[config.mk]
export PLATFORM = asap7
export DESIGN_NAME = ov_capture_writer
export DESIGN_NICKNAME = d
export VERILOG_FILES = /design/src/rtl/ov_capture_writer.sv
export SDC_FILE = /design/constraint.sdc
export NUM_CORES = 1
export LEC_CHECK = 0
export BUFFER_PORTS_ARGS = -buffer_cell BUFx2_ASAP7_75t_R
export CORE_ASPECT_RATIO = 0.7
export CORE_MARGIN = 1
export CORE_UTILIZATION = 37
export CORNER = BC
export CTS_CLUSTER_SIZE = 24
export DETAILED_ROUTE_END_ITERATION = 10
export HOLD_SLACK_MARGIN = 5.0
export SLEW_MARGIN = 10
export SYNTH_ARGS = -nofsm -noshare
export SYNTH_HDL_FRONTEND = slang
export SYNTH_SLANG_ARGS = --single-unit
[constraint.sdc]
# times in ps, capacitances in fF
create_clock -name clk -period 230 [get_ports clk]
set_input_delay 69 -clock clk [delete_from_list [all_inputs] [get_ports clk]]
set_output_delay 69 -clock clk [all_outputs]
set_load 0.5 [all_outputs]
[src/rtl/ov_capture_writer.sv]
// rtl/ov_capture_writer.sv - OV7670 RGB565 byte stream to RGB444 frame-buffer write port
// Skips warm-up frames after enable, packs byte pairs into pixels and bounds writes to FB depth.
module ov_capture_writer #(
    parameter int H_ACTIVE    = 640,
    parameter int V_ACTIVE    = 480,
    parameter int ADDR_W      = 19,
    parameter int SKIP_FRAMES = 2
) (
    input  logic              clk,
    input  logic              rst_n,
    input  logic              enable,
    input  logic              cam_vsync,
    input  logic              cam_href,
    input  logic [7:0]        cam_data,
    output logic              wea,
    output logic [ADDR_W-1:0] addra,
    output logic [11:0]       dina,
    output logic              frame_done,
    output logic [7:0]        frame_cnt,
    output logic              overflow
);

    localparam int SKIP_W = $clog2(SKIP_FRAMES + 2);
    // pix_addr is one bit wider so it can sit at FB depth once the buffer is full
    localparam logic [ADDR_W:0] DEPTH = (ADDR_W+1)'(H_ACTIVE * V_ACTIVE);

    localparam logic [1:0] S_IDLE    = 2'd0;
    localparam logic [1:0] S_SYNC    = 2'd1;
    localparam logic [1:0] S_CAPTURE = 2'd2;

    logic [1:0]        state;
    logic [SKIP_W-1:0] skip_cnt;
    logic [ADDR_W:0]   pix_addr;
    logic              phase;
    logic [6:0]        b1;
    logic              v_q, v_q_d, h_q;
    logic [7:0]        d_q;
    logic              vs_rise;

    assign vs_rise = v_q & ~v_q_d;

    always_ff @(posedge clk or negedge rst_n) begin
        if (!rst_n) begin
            v_q        <= 1'b0;
            v_q_d      <= 1'b0;
            h_q        <= 1'b0;
            d_q        <= '0;
            state      <= S_IDLE;
            skip_cnt   <= '0;
            pix_addr   <= '0;
            phase      <= 1'b0;
            b1         <= '0;
            wea        <= 1'b0;
            addra      <= '0;
            dina       <= '0;
            frame_done <= 1'b0;
            frame_cnt  <= '0;
            overflow   <= 1'b0;
        end else begin
            v_q        <= cam_vsync;
            v_q_d      <= v_q;
            h_q        <= cam_href;
            d_q        <= cam_data;
            wea        <= 1'b0;
            frame_done <= 1'b0;
            case (state)
                S_IDLE: begin
                    if (enable) begin
                        state    <= S_SYNC;
                        skip_cnt <= '0;
                    end
                end
                S_SYNC: begin
                    if (vs_rise) begin
                        if (skip_cnt < SKIP_W'(SKIP_FRAMES)) begin
                            skip_cnt <= skip_cnt + SKIP_W'(1);
                        end else begin
                            state    <= S_CAPTURE;
                            pix_addr <= '0;
                            phase    <= 1'b0;
                            overflow <= 1'b0;
                        end
                    end
                end
                S_CAPTURE: begin
                    // vsync takes priority over any byte arriving on the same cycle
                    if (vs_rise) begin
                        frame_done <= 1'b1;
                        frame_cnt  <= frame_cnt + 8'd1;
                        phase      <= 1'b0;
                        if (enable) begin
                            pix_addr <= '0;
                            overflow <= 1'b0;
                        end else begin
                            state <= S_IDLE;
                        end
                    end else if (h_q) begin
                        if (!phase) begin
                            b1    <= {d_q[7:4], d_q[2:0]};
                            phase <= 1'b1;
                        end else begin
                            phase <= 1'b0;
                            if (pix_addr < DEPTH) begin
                                wea      <= 1'b1;
                                addra    <= pix_addr[ADDR_W-1:0];
                                dina     <= {b1[6:3], b1[2:0], d_q[7], d_q[4:1]};
                                pix_addr <= pix_addr + (ADDR_W+1)'(1);
                            end else begin
                                overflow <= 1'b1;
                            end
                        end
                    end else begin
                        phase <= 1'b0;
                    end
                end
                default: state <= S_IDLE;
            endcase
        end
    end

endmodule

==> flow_metrics.env, run 1 <==
export IMPL_postCtsSetupRepairBufs=0
export IMPL_multi_input_area_sq_um=19.7
export IMPL_fin_nets=531
export IMPL_dpl_hpwl_um=734
export IMPL_timing_slew_headroom_pct=66.2
export IMPL_rr_worst_depth=7
export IMPL_cts_sinks=85
export IMPL_internal_power_mw=1.02
export IMPL_pin_count=55
export IMPL_critPathBufInv=2
export IMPL_leakage_nw=35.1
export IMPL_drive_above_1_share_pct=34.3
export IMPL_required_ps=266
export IMPL_syn_avg_cell_area_sq_um=0.160
export IMPL_grt_max_degree=29
export IMPL_synth_comb_area_leader="simple AND/OR/NAND/NOR gates"
export IMPL_clock_path_buffers=2
export IMPL_wl_um=970
export IMPL_power_density_nw_per_um2=22700
export IMPL_synthXorXnorAreaFrac_pct=2.85
export IMPL_synth_cells=352
export IMPL_synthSimpleGateAreaFrac_pct=17.3
export IMPL_ys_ff_latch=85
export IMPL_numPortBuffers=54
export IMPL_instances_no_fill=596
export IMPL_syn_to_final_growth_pct=22.8
export IMPL_dpl_cell_area_sq_um=67.5
export IMPL_yosys_warnings=1
export IMPL_die_h_um=12.3
export IMPL_seqCellArea_sq_um=32.2
export IMPL_cts_root_buffer_cell="BUFx4"
export IMPL_final_hold_violation_count=0
export IMPL_critPathTopFamily="flip-flops"
export IMPL_crit_path_start_kind="flip-flop"
export IMPL_clockPowerShare_pct=21.5
export IMPL_grt_first_pass_wirelength_mm=1.63
export IMPL_min_path_cells=1
export IMPL_finalMaxSlewViolations=0
export IMPL_vias=3588
export IMPL_dp_slack_ps=11.5
export IMPL_post_route_period_util_pct=95.6
export IMPL_wl_per_cell_um=1.63
export IMPL_path_cells="INVx2, AO211x2, AOI211x1, BUFx3, OR4x1, XOR2x2, AND2x2"
export IMPL_cp_slowest_cell="DFFASRHQNx1"
export IMPL_critPathCaptureType="flip-flop"
export IMPL_htreeDepth=3
export IMPL_dp_cells=581
export IMPL_period_minus_slack_ps=220
export IMPL_slowest_delay_ps=51
export IMPL_die_x_um=16.7
export IMPL_cp_depth=7
export IMPL_vdd_drop_max_uv=5260
export IMPL_setup_ws_ps=10.1
export IMPL_rows=37
export IMPL_post_cts_resized=0
export IMPL_rsz0062_at_grt="false"
export IMPL_seq_power_share_pct=44.5
export IMPL_grt_use_total_pct=6.10
export IMPL_hold_path_class="primary input to flip-flop"
export IMPL_synth_adder_area_share_pct=0
export IMPL_overflow=0
export IMPL_design_area_sq_um=69.0
export IMPL_syn_cell_area_sq_um=56.2
export IMPL_holdWs_ps=15.2
export IMPL_ant_nets=0
export IMPL_arrival_ps=256
export IMPL_die_area_sq_um=206
export IMPL_critPathMaxFanout=7
export IMPL_floorplan_initialDensity_pct=38.3
export IMPL_synth_cell_types=32
export IMPL_core_sq_um=147
export IMPL_gp_congestion=0.554
export IMPL_drc=0
export IMPL_tns_ps=0
export IMPL_crit_type="flip-flop to flip-flop"
export IMPL_timing_fmax_mhz=4550
export IMPL_fin_skew_ps=3.18
export IMPL_power_switching_mw=0.546
export IMPL_combinationalPowerShare_pct=34.1
export IMPL_cts_tree="built"
export IMPL_synth_compound_area_share_pct=14.9
export IMPL_worstSkewPairLatency_ps=48
export IMPL_numCtsBuffers=9
export IMPL_worst_slew_pin_slew_ps=108
export IMPL_final_setup_viol_count=0
export IMPL_grt_pass1_vias=3362
export IMPL_hold_buffers=0
export IMPL_synth_seq_area_share_pct=57.3
export IMPL_dr_pass1_iters=3
export IMPL_viasPerCell=6.02
export IMPL_clkTransAtPathRegs_ps=23
export IMPL_antennaDiodeCount=0
export IMPL_power_share_switching_pct=34.9
export IMPL_max_cap_viol_count=0
export IMPL_first_iter_violations=69
export IMPL_fillCellCount=752
export IMPL_status="finished clean"
power groups by stage:
stage	clock network [mW]	logic (mW)	registers [mW]
floorplan	0	0.319	0.745
global placement	0	0.534	0.710
detailed placement	0	0.535	0.710
CTS	0.341	0.537	0.697
global route	0.357	0.563	0.705
finish	0.336	0.533	0.696
final cells by class:
| type | instances | area share (%) |
|---|---|---|
| Inverter | 57 | 3.70 |
| Clock buffer | 10 | 1.67 |
| Tie cell | 85 | 5.39 |
| Sequential cell | 85 | 46.7 |
| Timing Repair Buffer | 86 | 10.3 |
| Multi-Input combinational cell | 194 | 28.6 |
| Tap cell | 74 | 3.13 |
| Clock inverter | 5 | 0.591 |
worst paths after layout:
path / start / to / slack (ps)
worst max-delay path: v_q$_DFF_PN0_ / pix_addr[2]$_DFFE_PN0P_ / 10
worst min-delay path: cam_data[1] / d_q[1]$_DFF_PN0_ / 15
worst max register to register: v_q$_DFF_PN0_ / pix_addr[2]$_DFFE_PN0P_ / 10
worst min register to register: b1[0]$_DFFE_PN0P_ / b1[0]$_DFFE_PN0P_ / 40
max in group asynchronous: rst_n / d_q[7]$_DFF_PN0_ / 140
min in group asynchronous: rst_n / addra[3]$_DFFE_PN0P_ / 31
layer usage:
metal | track usage, % | wire [um]
M7 | 0 | 0
M6 | 0 | 0
M2 | 15.1 | 432
M4 | 2.38 | 76
M3 | 10.6 | 425
M5 | 2.17 | 36
cells by family (layout without fill, tap and decap cells):
family	count (synthesis)	after routing
buffers and inverters	72	158
other	1	85
XOR/XNOR	10	10
AO/OA/AOI/OAI	76	76
flip-flops	85	85
AND/OR/NAND/NOR	108	108
Yosys cell counts:
master | instances | share of area, %
AND2x2 | 15 | 2.3
AND3x1 | 9 | 1.4
AND4x1 | 4 | 0.73
AO211x2 | 1 | 0.42
AO21x1 | 7 | 1.1
AO21x2 | 1 | 0.18
AOI211x1 | 1 | 0.31
AOI21x1 | 13 | 2.7
AOI22x1 | 4 | 1.0
BUFx12f | 1 | 0.47
BUFx2 | 7 | 0.91
BUFx3 | 2 | 0.31
BUFx4f | 1 | 0.21
BUFx6f | 4 | 1.0
DFFASRHQNx1 | 85 | 57
INVx1 | 55 | 4.3
INVx2 | 1 | 0.10
INVx4 | 1 | 0.16
NAND2x1 | 39 | 6.1
NOR2x1 | 7 | 1.1
OA211x2 | 2 | 0.42
OA21x2 | 39 | 7.1
OAI21x1 | 7 | 1.5
OAI22x1 | 1 | 0.26
OR2x2 | 7 | 1.1
OR3x1 | 14 | 2.2
OR3x2 | 1 | 0.18
OR4x1 | 9 | 1.6
OR5x1 | 3 | 0.62
TIEHIx1 | 1 | 0.078
XNOR2x2 | 7 | 2.0
XOR2x2 | 3 | 0.86
metrics by stage:
stage	total power, mW	utilization, %
finish	1.57	47.0
floorplan	1.06	-
detailed placement	1.25	46.0
global placement	1.24	46.0
CTS	1.57	47.0
global route	1.62	47.0
state kept, by name, summed over array words and instances (netlist names):
signal and count:
addra 19, skip_cnt 2, frame_done 1, d_q 8, v_q_d 1, frame_cnt 8, v_q 1, dina 12
wea 1, pix_addr 20, state 2, b1 7, phase 1, h_q 1, overflow 1
cells in the final DEF (no fill, tap or decap), drive strengths merged:
cell and instances:
OA21 39, OR5 3, INV 62, OR2 7, AND3 9, NOR2 7
XOR2 3, XNOR2 7, OAI21 7, OR4 9, OR3 15, AOI211 1
DFFASRHQN 85, AOI21 13, AO21 8, AOI22 4, AO211 1, AND4 4
AND2 15, NAND2 39, OA211 2, OAI22 1, TIEHI 85, BUF 96
(Power assumes the default switching activity.)
==> run 2: changes to the inputs <==
- ABC_AREA: unset -> 1
- ABC_CLOCK_PERIOD_IN_PS: unset -> 230
- BUFFER_PORTS_ARGS: -buffer_cell BUFx2_ASAP7_75t_R -> unset
- DONT_BUFFER_PORTS: unset -> 1
==> flow_metrics.env, run 2 <==
export IMPL_post_cts_resized=0
export IMPL_grt_first_pass_wirelength_mm=1.84
export IMPL_synth_compound_area_share_pct=17.1
export IMPL_status="finished clean"
export IMPL_cts_tree="built"
export IMPL_setup_ws_ps=8.43
export IMPL_numPortBuffers=0
export IMPL_wl_per_cell_um=1.75
export IMPL_min_path_cells=1
export IMPL_synth_cell_types=27
export IMPL_power_density_nw_per_um2=17700
export IMPL_synthDominantCellAreaShare_pct=50.4
export IMPL_wl_m4_um=84
export IMPL_timing_fmax_mhz=4510
export IMPL_grt_use_total_pct=6.18
export IMPL_antennaDiodeCount=0
export IMPL_overflow=0
export IMPL_yosys_warnings=1
export IMPL_dp_slack_ps=9.99
export IMPL_timing_slew_headroom_pct=51.7
export IMPL_dr_pass1_iters=4
export IMPL_hp_start="cam_data[7]"
export IMPL_period_minus_slack_ps=222
export IMPL_gp_congestion=0.541
export IMPL_cts_root_buffer_cell="BUFx4"
export IMPL_largest_reg_flops=20
export IMPL_tns_ps=0
export IMPL_fin_nets=566
export IMPL_die_area_sq_um=230
export IMPL_hold_path_class="primary input to flip-flop"
export IMPL_synthTopCellsByCount="DFFASRHQNx1 (85), INVx1 (83), NOR2x1 (56)"
export IMPL_synth_comb_area_leader="simple AND/OR/NAND/NOR gates"
export IMPL_drc=0
export IMPL_yosys_area_top_type="DFFASRHQNx1"
export IMPL_grt_pass1_vias=3691
export IMPL_largestRegisters="pix_addr (20), addra (19), dina (12)"
export IMPL_rr_worst_depth=7
export IMPL_floorplan_initialDensity_pct=37.8
export IMPL_synth_cells=441
export IMPL_core_sq_um=169
export IMPL_final_hold_violation_count=0
export IMPL_rrSetupSlack_ps=8
export IMPL_async_flop_share_pct=100
export IMPL_dpl_hpwl_um=800
export IMPL_syn_avg_cell_area_sq_um=0.145
export IMPL_cts_sinks=85
export IMPL_vdd_drop_max_uv=6080
export IMPL_worst_slew_pin_slew_ps=155
export IMPL_synth_flop_cell="DFFASRHQNx1"
export IMPL_max_cap_viol_count=0
export IMPL_numCtsBuffers=9
export IMPL_r2r_end="dina[10]$_DFFE_PN0P_"
export IMPL_final_setup_viol_count=0
export IMPL_post_route_period_util_pct=96.3
export IMPL_die_h_um=13.0
export IMPL_grt_max_degree=46
export IMPL_clkTransAtPathRegs_ps=20
export IMPL_drive_above_1_share_pct=17.9
export IMPL_syn_to_final_growth_pct=14.8
export IMPL_rows=40
export IMPL_top_register="pix_addr"
export IMPL_worstSkewPairLatency_ps=49
export IMPL_htreeDepth=3
export IMPL_synth_top_cells_by_area="DFFASRHQNx1 (50%), OAI21x1 (8.2%), NOR2x1 (7.7%)"
export IMPL_finalMaxSlewViolations=0
export IMPL_rsz0062_at_grt="false"
export IMPL_fin_skew_ps=3.93
export IMPL_synth_seq_area_share_pct=50.4
export IMPL_synth_adder_area_share_pct=0
export IMPL_pin_count=55
export IMPL_ant_nets=0
export IMPL_viasPerCell=6.19
export IMPL_crit_type="flip-flop to flip-flop"
export IMPL_final_cell_mix="DFFASRHQNx1 (85), TIEHIx1 (85), INVx1 (83)"
export IMPL_ys_ff_latch=85
export IMPL_arrival_ps=257
export IMPL_critPathMaxFanout=19
export IMPL_routedLengthm2_um=491
export IMPL_wl_m3_um=505
export IMPL_clock_path_buffers=2
export IMPL_leakage_nw=34.0
export IMPL_syn_cell_area_sq_um=63.9
export IMPL_vias=3950
export IMPL_critPathLaunch="pix_addr[15]$_DFFE_PN0P_"
export IMPL_synthSimpleGateAreaFrac_pct=20.5
export IMPL_wl_mm=1.12
export IMPL_timing_rr_start="pix_addr[15]$_DFFE_PN0P_"
export IMPL_min_to="d_q[7]$_DFF_PN0_"
export IMPL_first_iter_violations=96
export IMPL_critPathCaptureType="flip-flop"
export IMPL_crit_path_start_kind="flip-flop"
export IMPL_synthXorXnorAreaFrac_pct=3.76
export IMPL_required_ps=266
export IMPL_die_x_um=17.7
export IMPL_yosysMostFrequentCell="DFFASRHQNx1"
[run 2: where the power goes]
part	leakage (nW)	switching (mW)	internal (mW)
Combinational	23.5	0.211	0.144
Clock	1.66	0.201	0.200
Sequential	8.83	0.0689	0.475
Total	34.0	0.481	0.819
[run 2: logic make-up after synthesis]
| family | count (synthesis) |
|---|---|
| xor gates and xnor gates | 15 |
| buffers and inverters | 101 |
| DFF | 85 |
| other | 1 |
| AOI/OAI and AO/OA | 104 |
| and+or+nand+nor | 135 |
[run 2: timing repair]
action | 4_1_cts | 5_1_grt
hold endpoints to repair | 55 | 0
hold buffers | 13 | 0
setup buffers | 0 | 3
endpoints found under the setup margin | 0 | 10
[run 2: per-layer routing]
metal  part of all wire, %  vias to the layer above  GRT usage [%]
M2                      44                     2256           15.4
M5                     3.1                        0           1.53
M6                       0                        0              0
M1                       -                     1492              -
M3                      45                      156           11.2
M4                     7.5                       46           2.34
M7                       0                        -              0
[run 2: area by class of cell]
cell class | instances | area [sq um]
Tap cell | 80 | 2.33
Inverter | 87 | 3.88
Sequential cell | 85 | 32.2
Clock buffer | 13 | 1.74
Tie cell | 85 | 3.72
Clock inverter | 3 | 0.277
Timing Repair Buffer | 31 | 2.70
Multi-Input combinational cell | 254 | 26.6
Fill cell | 828 | 95.7
[run 2: how the worst max path moves through the flow]
stage,slack [ps],to
floorplan,21,frame_cnt[4]$_DFFE_PN0P_
global placement,12,dina[10]$_DFFE_PN0P_
detailed placement,10,dina[10]$_DFFE_PN0P_
CTS,7,dina[10]$_DFFE_PN0P_
global route,2,pix_addr[17]$_DFFE_PN0P_
finish,8,dina[10]$_DFFE_PN0P_
[run 2: critical path, stage by stage, from the launching register on]
cell and delay, ps:
DFFASRHQNx1 52, INVx1 24, NAND2x1 11, AOI21x1 27
NOR3x2 31, BUFx6f 27, NAND2x1 11, OA21x2 16
[run 2: through the flow]
| step | hold WS, ps | cell area, sq um | total power [mW] | util (%) | std cells |
|---|---|---|---|---|---|
| CTS | 14.6 | 73.2 | 1.31 | 43.3 | 635 |
| floorplan | 38.1 | 67.6 | 0.855 | - | 525 |
| detailed placement | 39.7 | 70.2 | 0.895 | 41.5 | 606 |
| global route | 13.3 | 73.4 | 1.35 | 43.4 | 638 |
| global placement | 40.1 | 70.2 | 0.891 | 41.5 | 606 |
| finish | 16.1 | 73.4 | 1.30 | 43.4 | 638 |
==> run 3: changes to the inputs <==
- ABC_AREA: 1 -> unset
- CTS_BUF_LIST: unset -> BUFx8_ASAP7_75t_R BUFx16f_ASAP7_75t_R
- SLEW_MARGIN: 10 -> unset
==> flow_metrics.env, run 3 (same netlist as run 1, synthesis figures left out) <==
export IMPL_status="finished clean"
export IMPL_seq_power_share_pct=44.1
export IMPL_worst_slew_pin_slew_ps=154
export IMPL_antennaDiodeCount=0
export IMPL_cts_tree="built"
export IMPL_die_h_um=12.3
export IMPL_instances_no_fill=537
export IMPL_power_switching_mw=0.541
export IMPL_power_mw=1.58
export IMPL_fillCellCount=739
export IMPL_vias=3379
export IMPL_floorplan_initialDensity_pct=38.3
export IMPL_internal_power_mw=1.04
export IMPL_top_register="pix_addr"
export IMPL_die_x_um=16.7
export IMPL_period_minus_slack_ps=223
export IMPL_cp_slowest_cell="DFFASRHQNx1"
export IMPL_rsz0062_at_grt="false"
export IMPL_critPathCaptureType="flip-flop"
export IMPL_ant_nets=0
export IMPL_grt_pass1_vias=3072
export IMPL_worstSkewPairLatency_ps=42
export IMPL_vdd_drop_max_uv=5960
export IMPL_required_ps=258
export IMPL_path_cells="INVx2, AO211x2, AOI211x1, OR3x2, INVx4, BUFx6f, OA21x2"
export IMPL_slowest_delay_ps=49
export IMPL_drc=0
export IMPL_gp_congestion=0.564
export IMPL_viasPerCell=6.29
export IMPL_die_area_sq_um=206
export IMPL_hold_buffers=0
export IMPL_post_cts_resized=0
export IMPL_dp_cells=521
export IMPL_cts_root_buffer_cell="BUFx8"
export IMPL_fin_nets=471
export IMPL_hold_path_class="primary input to async pin"
export IMPL_post_route_period_util_pct=96.7
export IMPL_clock_path_buffers=2
export IMPL_grt_use_total_pct=5.94
export IMPL_postCtsSetupRepairBufs=0
export IMPL_max_cap_viol_count=0
export IMPL_rows=37
export IMPL_overflow=0
export IMPL_first_iter_violations=56
export IMPL_crit_type="flip-flop to flip-flop"
export IMPL_combinationalPowerShare_pct=29.8
export IMPL_power_density_nw_per_um2=24300
export IMPL_cts_sinks=85
export IMPL_clkTransAtPathRegs_ps=14
export IMPL_utilization_pct=44.4
export IMPL_numCtsBuffers=9
export IMPL_dr_pass1_iters=4
export IMPL_leakage_nw=31.4
export IMPL_dpl_hpwl_um=699
export IMPL_power_share_switching_pct=34.2
export IMPL_clockPowerShare_pct=26.0
export IMPL_grt_first_pass_wirelength_mm=1.56
export IMPL_final_cell_mix="DFFASRHQNx1 (85), TIEHIx1 (85), INVx1 (56)"
export IMPL_core_sq_um=147
export IMPL_final_hold_violation_count=0
export IMPL_finalMaxSlewViolations=0
export IMPL_drive_above_1_share_pct=25.7
export IMPL_largestRegisters="pix_addr (20), addra (19), dina (12)"
export IMPL_final_setup_viol_count=0
export IMPL_holdWs_ps=9.38
export IMPL_syn_to_final_growth_pct=16.0
export IMPL_fin_skew_ps=3.24
export IMPL_timing_slew_headroom_pct=51.9
export IMPL_htreeDepth=3
export IMPL_timing_fmax_mhz=4490
export IMPL_numPortBuffers=0
export IMPL_grt_max_degree=86
export IMPL_largest_reg_flops=20
export IMPL_arrival_ps=251
export IMPL_crit_path_start_kind="flip-flop"
export IMPL_pin_count=55
export IMPL_wl_um=952
export IMPL_rr_worst_depth=7
export IMPL_wl_per_cell_um=1.77
export IMPL_critPathMaxFanout=19
-- run 3: cell types whose count changed in the layout (fill, tap and decap cells not counted), sizes merged, moves of 9 or more --
cell   delta
BUF       -9
INV      -27
AO21     -29
NOR2     -54
XOR2     -12
OAI21    -38
OR3      +15
OA21     +26
-- run 3: power groups by stage --
stage / Sequential (mW) / Clock [mW] / Combinational, mW
finish: 0.699 / 0.412 / 0.472
global route: 0.707 / 0.436 / 0.498
global placement: 0.710 / 0 / 0.471
floorplan: 0.745 / 0 / 0.319
CTS: 0.699 / 0.421 / 0.474
detailed placement: 0.710 / 0 / 0.473
-- run 3: final timing paths --
| path | slack (ps) | to | startpoint |
|---|---|---|---|
| setup reg to reg | 7 | addra[10]$_DFFE_PN0P_ | v_q$_DFF_PN0_ |
| min in group clk | 14 | d_q[3]$_DFF_PN0_ | cam_data[3] |
| hold reg to reg | 40 | overflow$_DFFE_PN0P_ | overflow$_DFFE_PN0P_ |
| hold / removal | 9 | wea$_DFF_PN0_ | rst_n |
| max in group asynchronous | 173 | frame_cnt[2]$_DFFE_PN0P_ | rst_n |
| setup / recovery | 7 | addra[10]$_DFFE_PN0P_ | v_q$_DFF_PN0_ |
-- run 3: worst max-delay path, delay by kind of cell, from the launching register on --
family,cells,cell delay [ps]
AO/OA/AOI/OAI,3,59
buffers and inverters,3,57
flip-flops,1,49
AND/OR/NAND/NOR,1,36
-- run 3: final cells by class --
class | instances | area (sq um) | share of cell area [%]
Clock buffer | 9 | 1.57 | 2.42
Clock inverter | 7 | 0.816 | 1.25
Inverter | 57 | 2.55 | 3.91
Multi-Input combinational cell | 194 | 19.7 | 30.3
Sequential cell | 85 | 32.2 | 49.4
Tap cell | 74 | 2.16 | 3.31
Tie cell | 85 | 3.72 | 5.70
Timing Repair Buffer | 26 | 2.39 | 3.67
-- run 3: per-layer routing --
layer	vias up	wire length, um	track usage, %	share of wire [%]
M7	-	0	0	0
M6	0	0	0	0
M5	0	35	1.91	3.7
M4	40	98	2.85	10
M3	173	405	10.1	43
M2	1909	413	14.7	43
M1	1257	-	-	-
-- run 3: through the flow --
stage / TNS (ps) / instance area [sq um] / setup WS (ps)
floorplan: -34.5 / 59.9 / -4.47
global placement: 0 / 62.8 / 14.3
detailed placement: 0 / 62.8 / 13.3
CTS: 0 / 65.2 / 9.99
global route: 0 / 65.2 / 2.89
finish: 0 / 65.2 / 7.48
